[src/rtl/ps2_pkg.sv]
// Shared types and constants for the PS/2 keyboard receiver.
package ps2_pkg;

   typedef enum logic [1:0] {IDLE, DATA, PARITY, STOP} frame_state_t;

   localparam logic [7:0] SC_EXT = 8'hE0;
   localparam logic [7:0] SC_BRK = 8'hF0;
   localparam int         CODE_W = 17;

   typedef struct packed {
      logic        brk;
      logic [15:0] code;
   } code_entry_t;

   // Odd parity: data bits plus parity bit must hold an odd number of ones.
   function automatic logic odd_parity_ok(input logic [7:0] d, input logic p);
      return ^{d, p};
   endfunction

endpackage

[src/rtl/ps2_code_fifo.sv]
// Small synchronous FIFO for decoded key codes; head is shown combinationally.
module ps2_code_fifo #(
   parameter int WIDTH = 17,
   parameter int DEPTH = 4
) (
   input  logic             clk,
   input  logic             rst,
   input  logic             push,
   input  logic [WIDTH-1:0] din,
   input  logic             pop,
   output logic [WIDTH-1:0] dout,
   output logic             valid,
   output logic             ovf
);

   localparam int AW = (DEPTH > 1) ? $clog2(DEPTH) : 1;
   localparam int CW = $clog2(DEPTH) + 1;

   logic [WIDTH-1:0] mem [DEPTH];
   logic [AW-1:0]    rd_ptr, wr_ptr;
   logic [CW-1:0]    count;
   logic             full, do_push, do_pop;

   function automatic logic [AW-1:0] ptr_inc(input logic [AW-1:0] p);
      return (p == AW'(DEPTH - 1)) ? '0 : p + AW'(1);
   endfunction

   assign valid   = (count != '0);
   assign full    = (count == CW'(DEPTH));
   assign do_pop  = pop && valid;
   // A pop frees the head slot this cycle, so a push while full still lands.
   assign do_push = push && (!full || do_pop);
   assign ovf     = push && full && !do_pop;
   assign dout    = valid ? mem[rd_ptr] : '0;

   always_ff @(posedge clk or posedge rst) begin
      if (rst) begin
         rd_ptr <= '0;
         wr_ptr <= '0;
         count  <= '0;
      end else begin
         if (do_push) wr_ptr <= ptr_inc(wr_ptr);
         if (do_pop)  rd_ptr <= ptr_inc(rd_ptr);
         case ({do_push, do_pop})
            2'b10:   count <= count + CW'(1);
            2'b01:   count <= count - CW'(1);
            default: count <= count;
         endcase
      end
   end

   always_ff @(posedge clk) begin
      if (do_push) mem[wr_ptr] <= din;
   end

endmodule

[src/rtl/ps2_kbd_rx.sv]
// PS/2 keyboard receiver: sync + glitch filter, frame FSM, prefix assembler, code FIFO.
// Define PS2_PARITY_CHECK_EN to discard bad-parity frames and pulse err_parity.
module ps2_kbd_rx
   import ps2_pkg::*;
#(
   parameter int FILTER_LEN = 8,
   parameter int TIMEOUT    = 100000,
   parameter int FIFO_DEPTH = 4
) (
   input  logic        clk,
   input  logic        rst,
   input  logic        ps2_clk,
   input  logic        ps2_data,
   output logic [15:0] out_code,
   output logic        out_brk,
   output logic        out_valid,
   input  logic        out_ready,
   output logic        err_frame,
   output logic        err_parity,
   output logic        err_ovf
);

   localparam int FW = (FILTER_LEN > 1) ? $clog2(FILTER_LEN) : 1;
   localparam int TW = (TIMEOUT > 1) ? $clog2(TIMEOUT) : 1;

   logic [1:0] clk_sync, data_sync;
   logic       clk_s, data_s;

   always_ff @(posedge clk or posedge rst) begin
      if (rst) begin
         clk_sync  <= 2'b11;
         data_sync <= 2'b11;
      end else begin
         clk_sync  <= {clk_sync[0], ps2_clk};
         data_sync <= {data_sync[0], ps2_data};
      end
   end

   assign clk_s  = clk_sync[1];
   assign data_s = data_sync[1];

   logic [FW-1:0] flt_cnt;
   logic          flt_lvl;
   logic          fall;

   // flt_cnt counts consecutive samples disagreeing with the accepted level.
   always_ff @(posedge clk or posedge rst) begin
      if (rst) begin
         flt_cnt <= '0;
         flt_lvl <= 1'b1;
         fall    <= 1'b0;
      end else begin
         fall <= 1'b0;
         if (clk_s == flt_lvl) begin
            flt_cnt <= '0;
         end else if (flt_cnt == FW'(FILTER_LEN - 1)) begin
            flt_lvl <= clk_s;
            flt_cnt <= '0;
            fall    <= flt_lvl;
         end else begin
            flt_cnt <= flt_cnt + FW'(1);
         end
      end
   end

   frame_state_t  state;
   logic [2:0]    bit_cnt;
   logic [7:0]    shreg;
   logic [7:0]    rx_byte;
   logic [TW-1:0] to_cnt;
   logic          to_hit;
   logic          byte_done;
   logic          perr_q;
`ifdef PS2_PARITY_CHECK_EN
   logic          par_bit;
`endif

   assign to_hit = (state != IDLE) && !fall && (to_cnt == TW'(TIMEOUT - 1));

   always_ff @(posedge clk or posedge rst) begin
      if (rst) begin
         state     <= IDLE;
         bit_cnt   <= '0;
         shreg     <= '0;
         rx_byte   <= '0;
         to_cnt    <= '0;
         byte_done <= 1'b0;
         err_frame <= 1'b0;
         perr_q    <= 1'b0;
`ifdef PS2_PARITY_CHECK_EN
         par_bit   <= 1'b0;
`endif
      end else begin
         byte_done <= 1'b0;
         err_frame <= 1'b0;
         perr_q    <= 1'b0;
         if (state == IDLE || fall) to_cnt <= '0;
         else                       to_cnt <= to_cnt + TW'(1);

         if (to_hit) begin
            state     <= IDLE;
            err_frame <= 1'b1;
         end else if (fall) begin
            case (state)
               IDLE: begin
                  if (data_s) begin
                     err_frame <= 1'b1;
                  end else begin
                     state   <= DATA;
                     bit_cnt <= '0;
                  end
               end
               DATA: begin
                  shreg   <= {data_s, shreg[7:1]};
                  bit_cnt <= bit_cnt + 3'd1;
                  if (bit_cnt == 3'd7) state <= PARITY;
               end
               PARITY: begin
`ifdef PS2_PARITY_CHECK_EN
                  par_bit <= data_s;
`endif
                  state   <= STOP;
               end
               STOP: begin
                  state <= IDLE;
                  if (!data_s) begin
                     err_frame <= 1'b1;
`ifdef PS2_PARITY_CHECK_EN
                  end else if (!odd_parity_ok(shreg, par_bit)) begin
                     perr_q <= 1'b1;
`endif
                  end else begin
                     byte_done <= 1'b1;
                     rx_byte   <= shreg;
                  end
               end
               default: state <= IDLE;
            endcase
         end
      end
   end

`ifdef PS2_PARITY_CHECK_EN
   assign err_parity = perr_q;
`else
   assign err_parity = 1'b0;
   logic unused_perr;
   assign unused_perr = perr_q;
`endif

   logic        ext, brk;
   logic        push, ovf;
   code_entry_t push_entry;
   code_entry_t head;
   logic [CODE_W-1:0] head_raw;

   assign push = byte_done && (rx_byte != SC_EXT) && (rx_byte != SC_BRK);

   always_comb begin
      push_entry.brk  = brk;
      push_entry.code = {(ext ? SC_EXT : 8'h00), rx_byte};
   end

   // Prefix flags survive bad frames; only a timeout or a delivered code clears them.
   always_ff @(posedge clk or posedge rst) begin
      if (rst) begin
         ext <= 1'b0;
         brk <= 1'b0;
      end else if (to_hit) begin
         ext <= 1'b0;
         brk <= 1'b0;
      end else if (byte_done) begin
         if (rx_byte == SC_EXT) begin
            ext <= 1'b1;
         end else if (rx_byte == SC_BRK) begin
            brk <= 1'b1;
         end else begin
            ext <= 1'b0;
            brk <= 1'b0;
         end
      end
   end

   ps2_code_fifo #(
      .WIDTH (CODE_W),
      .DEPTH (FIFO_DEPTH)
   ) u_fifo (
      .clk   (clk),
      .rst   (rst),
      .push  (push),
      .din   (push_entry),
      .pop   (out_ready),
      .dout  (head_raw),
      .valid (out_valid),
      .ovf   (ovf)
   );

   assign head     = head_raw;
   assign out_code = head.code;
   assign out_brk  = head.brk;

   always_ff @(posedge clk or posedge rst) begin
      if (rst) err_ovf <= 1'b0;
      else     err_ovf <= ovf;
   end

endmodule

[config.mk]
export PLATFORM = asap7
export DESIGN_NAME = ps2_kbd_rx
export DESIGN_NICKNAME = d
export VERILOG_FILES = /design/src/rtl/ps2_pkg.sv /design/src/rtl/ps2_code_fifo.sv /design/src/rtl/ps2_kbd_rx.sv
export SDC_FILE = /design/constraint.sdc
export NUM_CORES = 1
export LEC_CHECK = 0
export BUFFER_PORTS_ARGS = -buffer_cell BUFx2_ASAP7_75t_R
export CAP_MARGIN = 20
export CORE_MARGIN = 1
export CORE_UTILIZATION = 30
export CORNER = BC
export DETAILED_ROUTE_END_ITERATION = 8
export SYNTH_ARGS = -nofsm -noshare
export SYNTH_HDL_FRONTEND = slang
export SYNTH_SLANG_ARGS = --single-unit
[constraint.sdc]
# times in ps, capacitances in fF
create_clock -name clk -period 540 [get_ports clk]
set_input_delay 27 -clock clk [delete_from_list [all_inputs] [get_ports clk]]
set_output_delay 27 -clock clk [all_outputs]
set_load 5 [all_outputs]
==> flow_metrics.tcl, run 1 <==
set metrics [dict create \
    placed_area_sq_um 75.9 \
    clk_pin_slew_worst_paths_ps 21 \
    clock_latency_ps 49 \
    wl_per_cell_um 1.83 \
    rows 56 \
    overflow 0 \
    drc_errors 0 \
    wirelength_um 1260 \
    slowest_delay_ps 125 \
    synth_top_cell_area_share_pct 31.4 \
    start_kind "flip-flop" \
    dpl.hpwl_um 883 \
    status "complete, no violations" \
    tritoncts "done" \
    place_congestion 0.537 \
    arrival_ps 354 \
    power_mw 0.638 \
    p_int_mw 0.404 \
    clock_path_buffers 2 \
    worst_pin_slew_ps 253 \
    fin_crit_ps 306 \
    ir_drop_uv 3130 \
    fillers 1072 \
    yosysSeqAreaShare_pct 47.8 \
    drv_slew 0 \
    leakagePower_nw 41.9 \
    htree_levels 3 \
    grt_pass1_vias 4179 \
    setup_tns_ps 0 \
    multi_input_area_sq_um 30.7 \
    cp_max_fo 43 \
    synth-async-reset-ratio_pct 59.6 \
    rsz0062_at_grt "false" \
    ios 26 \
    cts.sink_count 99 \
    clock.fmax_mhz 3270 \
    via_count 4600 \
    timing.final.crit_share_pct 56.6 \
    cts_buffers 9 \
    hold_violations 0 \
    cp_slowest_cell "AND5x1" \
    nets 578 \
    ant_nets 0 \
    pwr-share-seq_pct 37.9 \
    fin_worst_skew_ps 3.49 \
    critical_path.cell_chain "INVx1, AND5x1, NOR3x1, OA21x2" \
    start_util_pct 30.7 \
    grt_pass1_wl_um 2040 \
    final_area_sq_um 78.2 \
    relSlewSlack_pct 21.0 \
    critical_path_class "flip-flop to flip-flop" \
    die-width_um 17.4 \
    final_util_pct 33.7 \
    layout_setup_ws_ps 234 \
    syn_area_per_cell_sq_um 0.139 \
    ys_top_cells_by_area "DFFASRHQNx1 31%, DFFHQNx1 16%, OA21x2 9.0%" \
    drive_above_1_share_pct 28.7 \
    area_growth_pct 9.74 \
    die_h_um 17.4 \
    regToRegSetupSlack_ps 234 \
    yosys_warnings 1 \
    final_cells 690 \
    netlist_area_sq_um 71.2 \
    postSynthCellCount 511 \
    power.density_nw_per_um2 8150 \
    grt_usage_pct 5.17 \
    clock_tree.root_cell "BUFx4" \
    fp.dieArea_sq_um 303 \
    cp.required_ps 588 \
    yosysTopAreaCell "DFFASRHQNx1" \
    drt-initial-drc-count 149 \
    hold_path_class "input pin to flip-flop" \
    synth.most_common_cell "INVx1" \
    dp_slack_ps 240 \
    fin_hold_ws_ps 9.77 \
    core_area_sq_um 232 \
    synthFlopType "DFFASRHQNx1" \
    avgViaCountPerCell 6.67 \
    seq_area_sq_um 34.0 \
    io_buffers 19 \
    setup_viol 0 \
    ys_types 30 \
    grt_start_max_net_pins 60 \
    diodes 0 \
    dp.cells 668 \
    endpoint_kind "flip-flop" \
    switching_share_pct 36.6 \
    synth_seq_cells 99 \
    p_clk_share_pct 26.7 \
    netlist_top_cells_count "74 x INVx1, 63 x OA21x2, 59 x DFFASRHQNx1" \
    cap_violations 0 \
    power_frac_comb_pct 35.5 \
    drt_first_pass_iters 4 \
    switching_power_mw 0.233 \
]
[logic make-up after synthesis]
group                     after synthesis  synth area share, %
and+or+nand+nor                       158                 21.3
AOI/OAI and AO/OA                     130                 20.0
buffers and inverters                 114                 9.05
DFF                                    99                 47.8
xor gates and xnor gates                8                 1.80
other                                   2                0.123
[flip-flops by register name, summed over array words and instances (netlist names), 3 cells and up]
signal	cells
bit_cnt	3
to_cnt	17
u_fifo.count	3
rx_byte	8
flt_cnt	3
shreg	8
u_fifo.mem	40
[power groups by stage]
stage | logic (mW) | registers, mW | clock network [mW]
3_3_place_gp | 0.226 | 0.249 | 0
4_1_cts | 0.228 | 0.241 | 0.173
6_report | 0.226 | 0.241 | 0.170
3_5_place_dp | 0.226 | 0.250 | 0
5_1_grt | 0.236 | 0.243 | 0.180
2_1_floorplan | 0.194 | 0.246 | 0
[placed cells by master (no fill, tap or decap), types with 6 or more instances in the layout]
| cell | synthesis | layout |
|---|---|---|
| NAND2x1 | 41 | 41 |
| OA211x2 | 29 | 29 |
| AOI21x1 | 9 | 9 |
| TIEHIx1 | 1 | 59 |
| TIELOx1 | 1 | 6 |
| AND3x1 | 20 | 20 |
| AO21x1 | 7 | 7 |
| INVx1 | 74 | 73 |
| OR4x1 | 45 | 45 |
| DFFASRHQNx1 | 59 | 59 |
| OR5x1 | 6 | 6 |
| OR3x1 | 15 | 15 |
| BUFx2 | 36 | 26 |
| XOR2x2 | 6 | 6 |
| OA21x2 | 63 | 63 |
| BUFx4 | 0 | 9 |
| NOR3x1 | 6 | 6 |
| OR2x2 | 7 | 7 |
| DFFHQNx1 | 40 | 40 |
| OAI21x1 | 20 | 20 |
| AND2x2 | 12 | 12 |
[final timing paths]
kind	from	to	cells past startpoint
worst max-delay path	rx_byte[6]$_DFFE_PP0P_	u_fifo.mem[0][15]$_DFFE_PP_	4
worst min-delay path	ps2_data	data_sync[0]$_DFF_PP1_	4
worst max register to register	rx_byte[6]$_DFFE_PP0P_	u_fifo.mem[0][15]$_DFFE_PP_	4
worst min register to register	clk_sync[0]$_DFF_PP1_	clk_sync[1]$_DFF_PP1_	1
max in group asynchronous	rst	data_sync[0]$_DFF_PP1_	2
min in group asynchronous	rst	to_cnt[1]$_DFF_PP0_	2
[layer usage]
metal,track usage (%),wire [um],up-vias
M5,1.32,26,0
M4,1.62,108,27
M7,0,0,-
M2,12.5,506,2545
M1,-,-,1798
M6,0,0,0
M3,9.93,622,230
[worst max-delay path, delay by kind of cell, from the launching register on]
family | cells | cell delay [ps]
AND/OR/NAND/NOR | 2 | 193
AO/OA/AOI/OAI | 1 | 33
flip-flops | 1 | 41
buffers and inverters | 1 | 21
[layout make-up]
cell class              count  share of cell area, %
clock buffers              12                   1.98
clock inverters             4                  0.392
inverters                  74                   4.16
multi-input cells         296                   39.2
flip-flops and latches     99                   43.5
well taps                 112                   4.18
tie cells                  65                   3.64
repair buffers             28                   2.89
[what timing repair did]
| item | 4_1_cts | 5_1_grt |
|---|---|---|
| setup endpoints to repair | 0 | 0 |
| gates resized for setup | 0 | 0 |
| hold buffers | 6 | 0 |
| setup buffers | 0 | 0 |
| endpoints found under the hold margin | 2 | 0 |
Power figures use the tool's default switching activity.
==> run 2: changes to the inputs <==
==> constraint.sdc (replaced) <==
# times in ps, capacitances in fF
create_clock -name clk -period 275 [get_ports clk]
set_input_delay 13.75 -clock clk [delete_from_list [all_inputs] [get_ports clk]]
set_output_delay 13.75 -clock clk [all_outputs]
set_load 5 [all_outputs]
==> flow_metrics.tcl, run 2 (synthesis gave the netlist of run 1 again) <==
set metrics [dict create \
    clock_path_buffers 2 \
    final_cells 704 \
    top_regs "u_fifo.mem x40, to_cnt x17" \
    wirelength_um 1270 \
    grt_pass1_wl_um 2050 \
    setup_tns_ps 0 \
    mostFrequentLayoutCell "INVx1" \
    leakagePower_nw 43.4 \
    seq_area_sq_um 34.0 \
    grt_start_max_net_pins 39 \
    avgViaCountPerCell 6.77 \
    grt_pass1_vias 4292 \
    hold_path_class "input pin to asynchronous set/reset pin" \
    worst_pin_slew_ps 134 \
    power.density_nw_per_um2 16500 \
    clock_tree.root_cell "BUFx4" \
    via_count 4767 \
    r2r_start "rx_byte[0]$_DFFE_PP0P_" \
    regToRegSetupSlack_ps 52 \
    io_buffers 19 \
    rows 56 \
    fin_worst_skew_ps 3.89 \
    rsz0062_at_grt "false" \
    timing.final.crit_share_pct 89.5 \
    fillers 1061 \
    clock.fmax_mhz 4060 \
    dp.cells 678 \
    core_area_sq_um 232 \
    critical_path.cell_chain "BUFx6f, NAND2x1, OA211x2, OA21x2, BUFx2" \
    cp_max_fo 22 \
    place_congestion 0.557 \
    cp.required_ps 261 \
    critical_path_class "flip-flop to output pin" \
    drt-initial-drc-count 122 \
    die-width_um 17.4 \
    drt_first_pass_iters 4 \
    endpoint_kind "output pin" \
    multi_input_area_sq_um 30.7 \
    drv_slew 0 \
    cts_buffers 9 \
    nets 592 \
    drive_above_1_share_pct 30.4 \
    start_util_pct 30.7 \
    cts.sink_count 99 \
    wl_per_cell_um 1.80 \
    dpl.hpwl_um 870 \
    cp-startpoint "u_fifo.rd_ptr[1]$_DFFE_PP0P_" \
    layout_common_cells "73 x INVx1, 63 x OA21x2, 59 x DFFASRHQNx1, 59 x TIEHIx1, 45 x OR4x1" \
    diodes 0 \
    clock_latency_ps 51 \
    top_register "u_fifo.mem" \
    tritoncts "done" \
    overflow 0 \
    cap_violations 0 \
    ios 26 \
    area_growth_pct 11.9 \
    hold_violations 0 \
    clk_pin_slew_worst_paths_ps 22 \
    grt_usage_pct 5.14 \
    ir_drop_uv 6310 \
    fin_crit_ps 246 \
    htree_levels 3 \
    start_kind "flip-flop" \
    crit_path_end "out_code[6]" \
    cts_setup_buffers 0 \
    slowest_delay_ps 74 \
    setup_viol 0 \
    status "complete, no violations" \
    ant_nets 0 \
    rr_endpoint "u_fifo.count[1]$_DFFE_PP0P_" \
    cp_slowest_cell "DFFASRHQNx1" \
    largest_reg_flops 40 \
    die_h_um 17.4 \
    r2r_cells 5 \
    arrival_ps 232 \
    relSlewSlack_pct 58.2 \
    drc_errors 0 \
    fp.dieArea_sq_um 303 \
]
[run 2: cell types whose count changed in the layout (fill, tap and decap cells not counted)]
| cell | delta |
|---|---|
| BUFx4f | +1 |
| INVx4 | +2 |
| BUFx6f | +2 |
| BUFx12f | -1 |
| BUFx3 | +9 |
| BUFx2 | +3 |
| BUFx5 | -1 |
| INVx2 | -1 |
| BUFx24 | +1 |
| INVx3 | -1 |
[run 2: timing repair]
| item | 4_1_cts | 5_1_grt |
|---|---|---|
| hold buffers | 10 | 0 |
| resized for setup | 0 | 0 |
| endpoints found under the hold margin | 37 | 0 |
[run 2: final cells by class]
type,instances,area share (%)
clock buffers,12,2.40
clock inverters,4,0.439
inverters,74,4.08
multi-input cells,296,38.5
flip-flops and latches,99,42.7
well taps,112,4.10
tie cells,65,3.57
repair buffers,42,4.23
[run 2: metal layers]
| layer | vias to the layer above | wire length [um] | global-route usage, % |
|---|---|---|---|
| M1 | 1826 | - | - |
| M2 | 2677 | 516 | 12.3 |
| M3 | 240 | 628 | 10.1 |
| M4 | 24 | 100 | 1.72 |
| M5 | 0 | 21 | 1.08 |
| M6 | 0 | 0 | 0 |
| M7 | - | 0 | 0 |
[run 2: report_power, final]
group	internal (mW)	switching (mW)	leakage, nW
sequential	0.443	0.0337	12.6
combinational	0.207	0.239	28.8
clock	0.193	0.196	1.95
[run 2: stage by stage]
step	setup WS, ps	area [sq um]	power, mW	util [%]	hold slack, ps
detailed placement	60.0	76.7	0.940	33.1	14.9
global route	18.9	79.7	1.36	34.4	4.37
floorplan	65.7	74.0	0.863	-	3.78
CTS	26.1	79.7	1.32	34.4	2.74
finish	28.8	79.7	1.31	34.4	0.722
global placement	62.5	76.7	0.936	33.1	14.8
[run 2: how the worst min path moves through the flow]
stage / end / slack (ps) / cells after the start
floorplan: clk_sync[0]$_DFF_PP1_ / 4 / 0
global placement: clk_sync[0]$_DFF_PP1_ / 15 / 1
detailed placement: clk_sync[0]$_DFF_PP1_ / 15 / 1
CTS: to_cnt[4]$_DFF_PP0_ / 3 / 3
global route: to_cnt[2]$_DFF_PP0_ / 4 / 3
finish: to_cnt[4]$_DFF_PP0_ / 0.7 / 3
[run 2: worst max-delay path: cells and delay by family (launching register included)]
kind	cells	cell delay, ps
buf+inv	2	50
compound gates	2	43
flops	1	74
simple gates	1	8
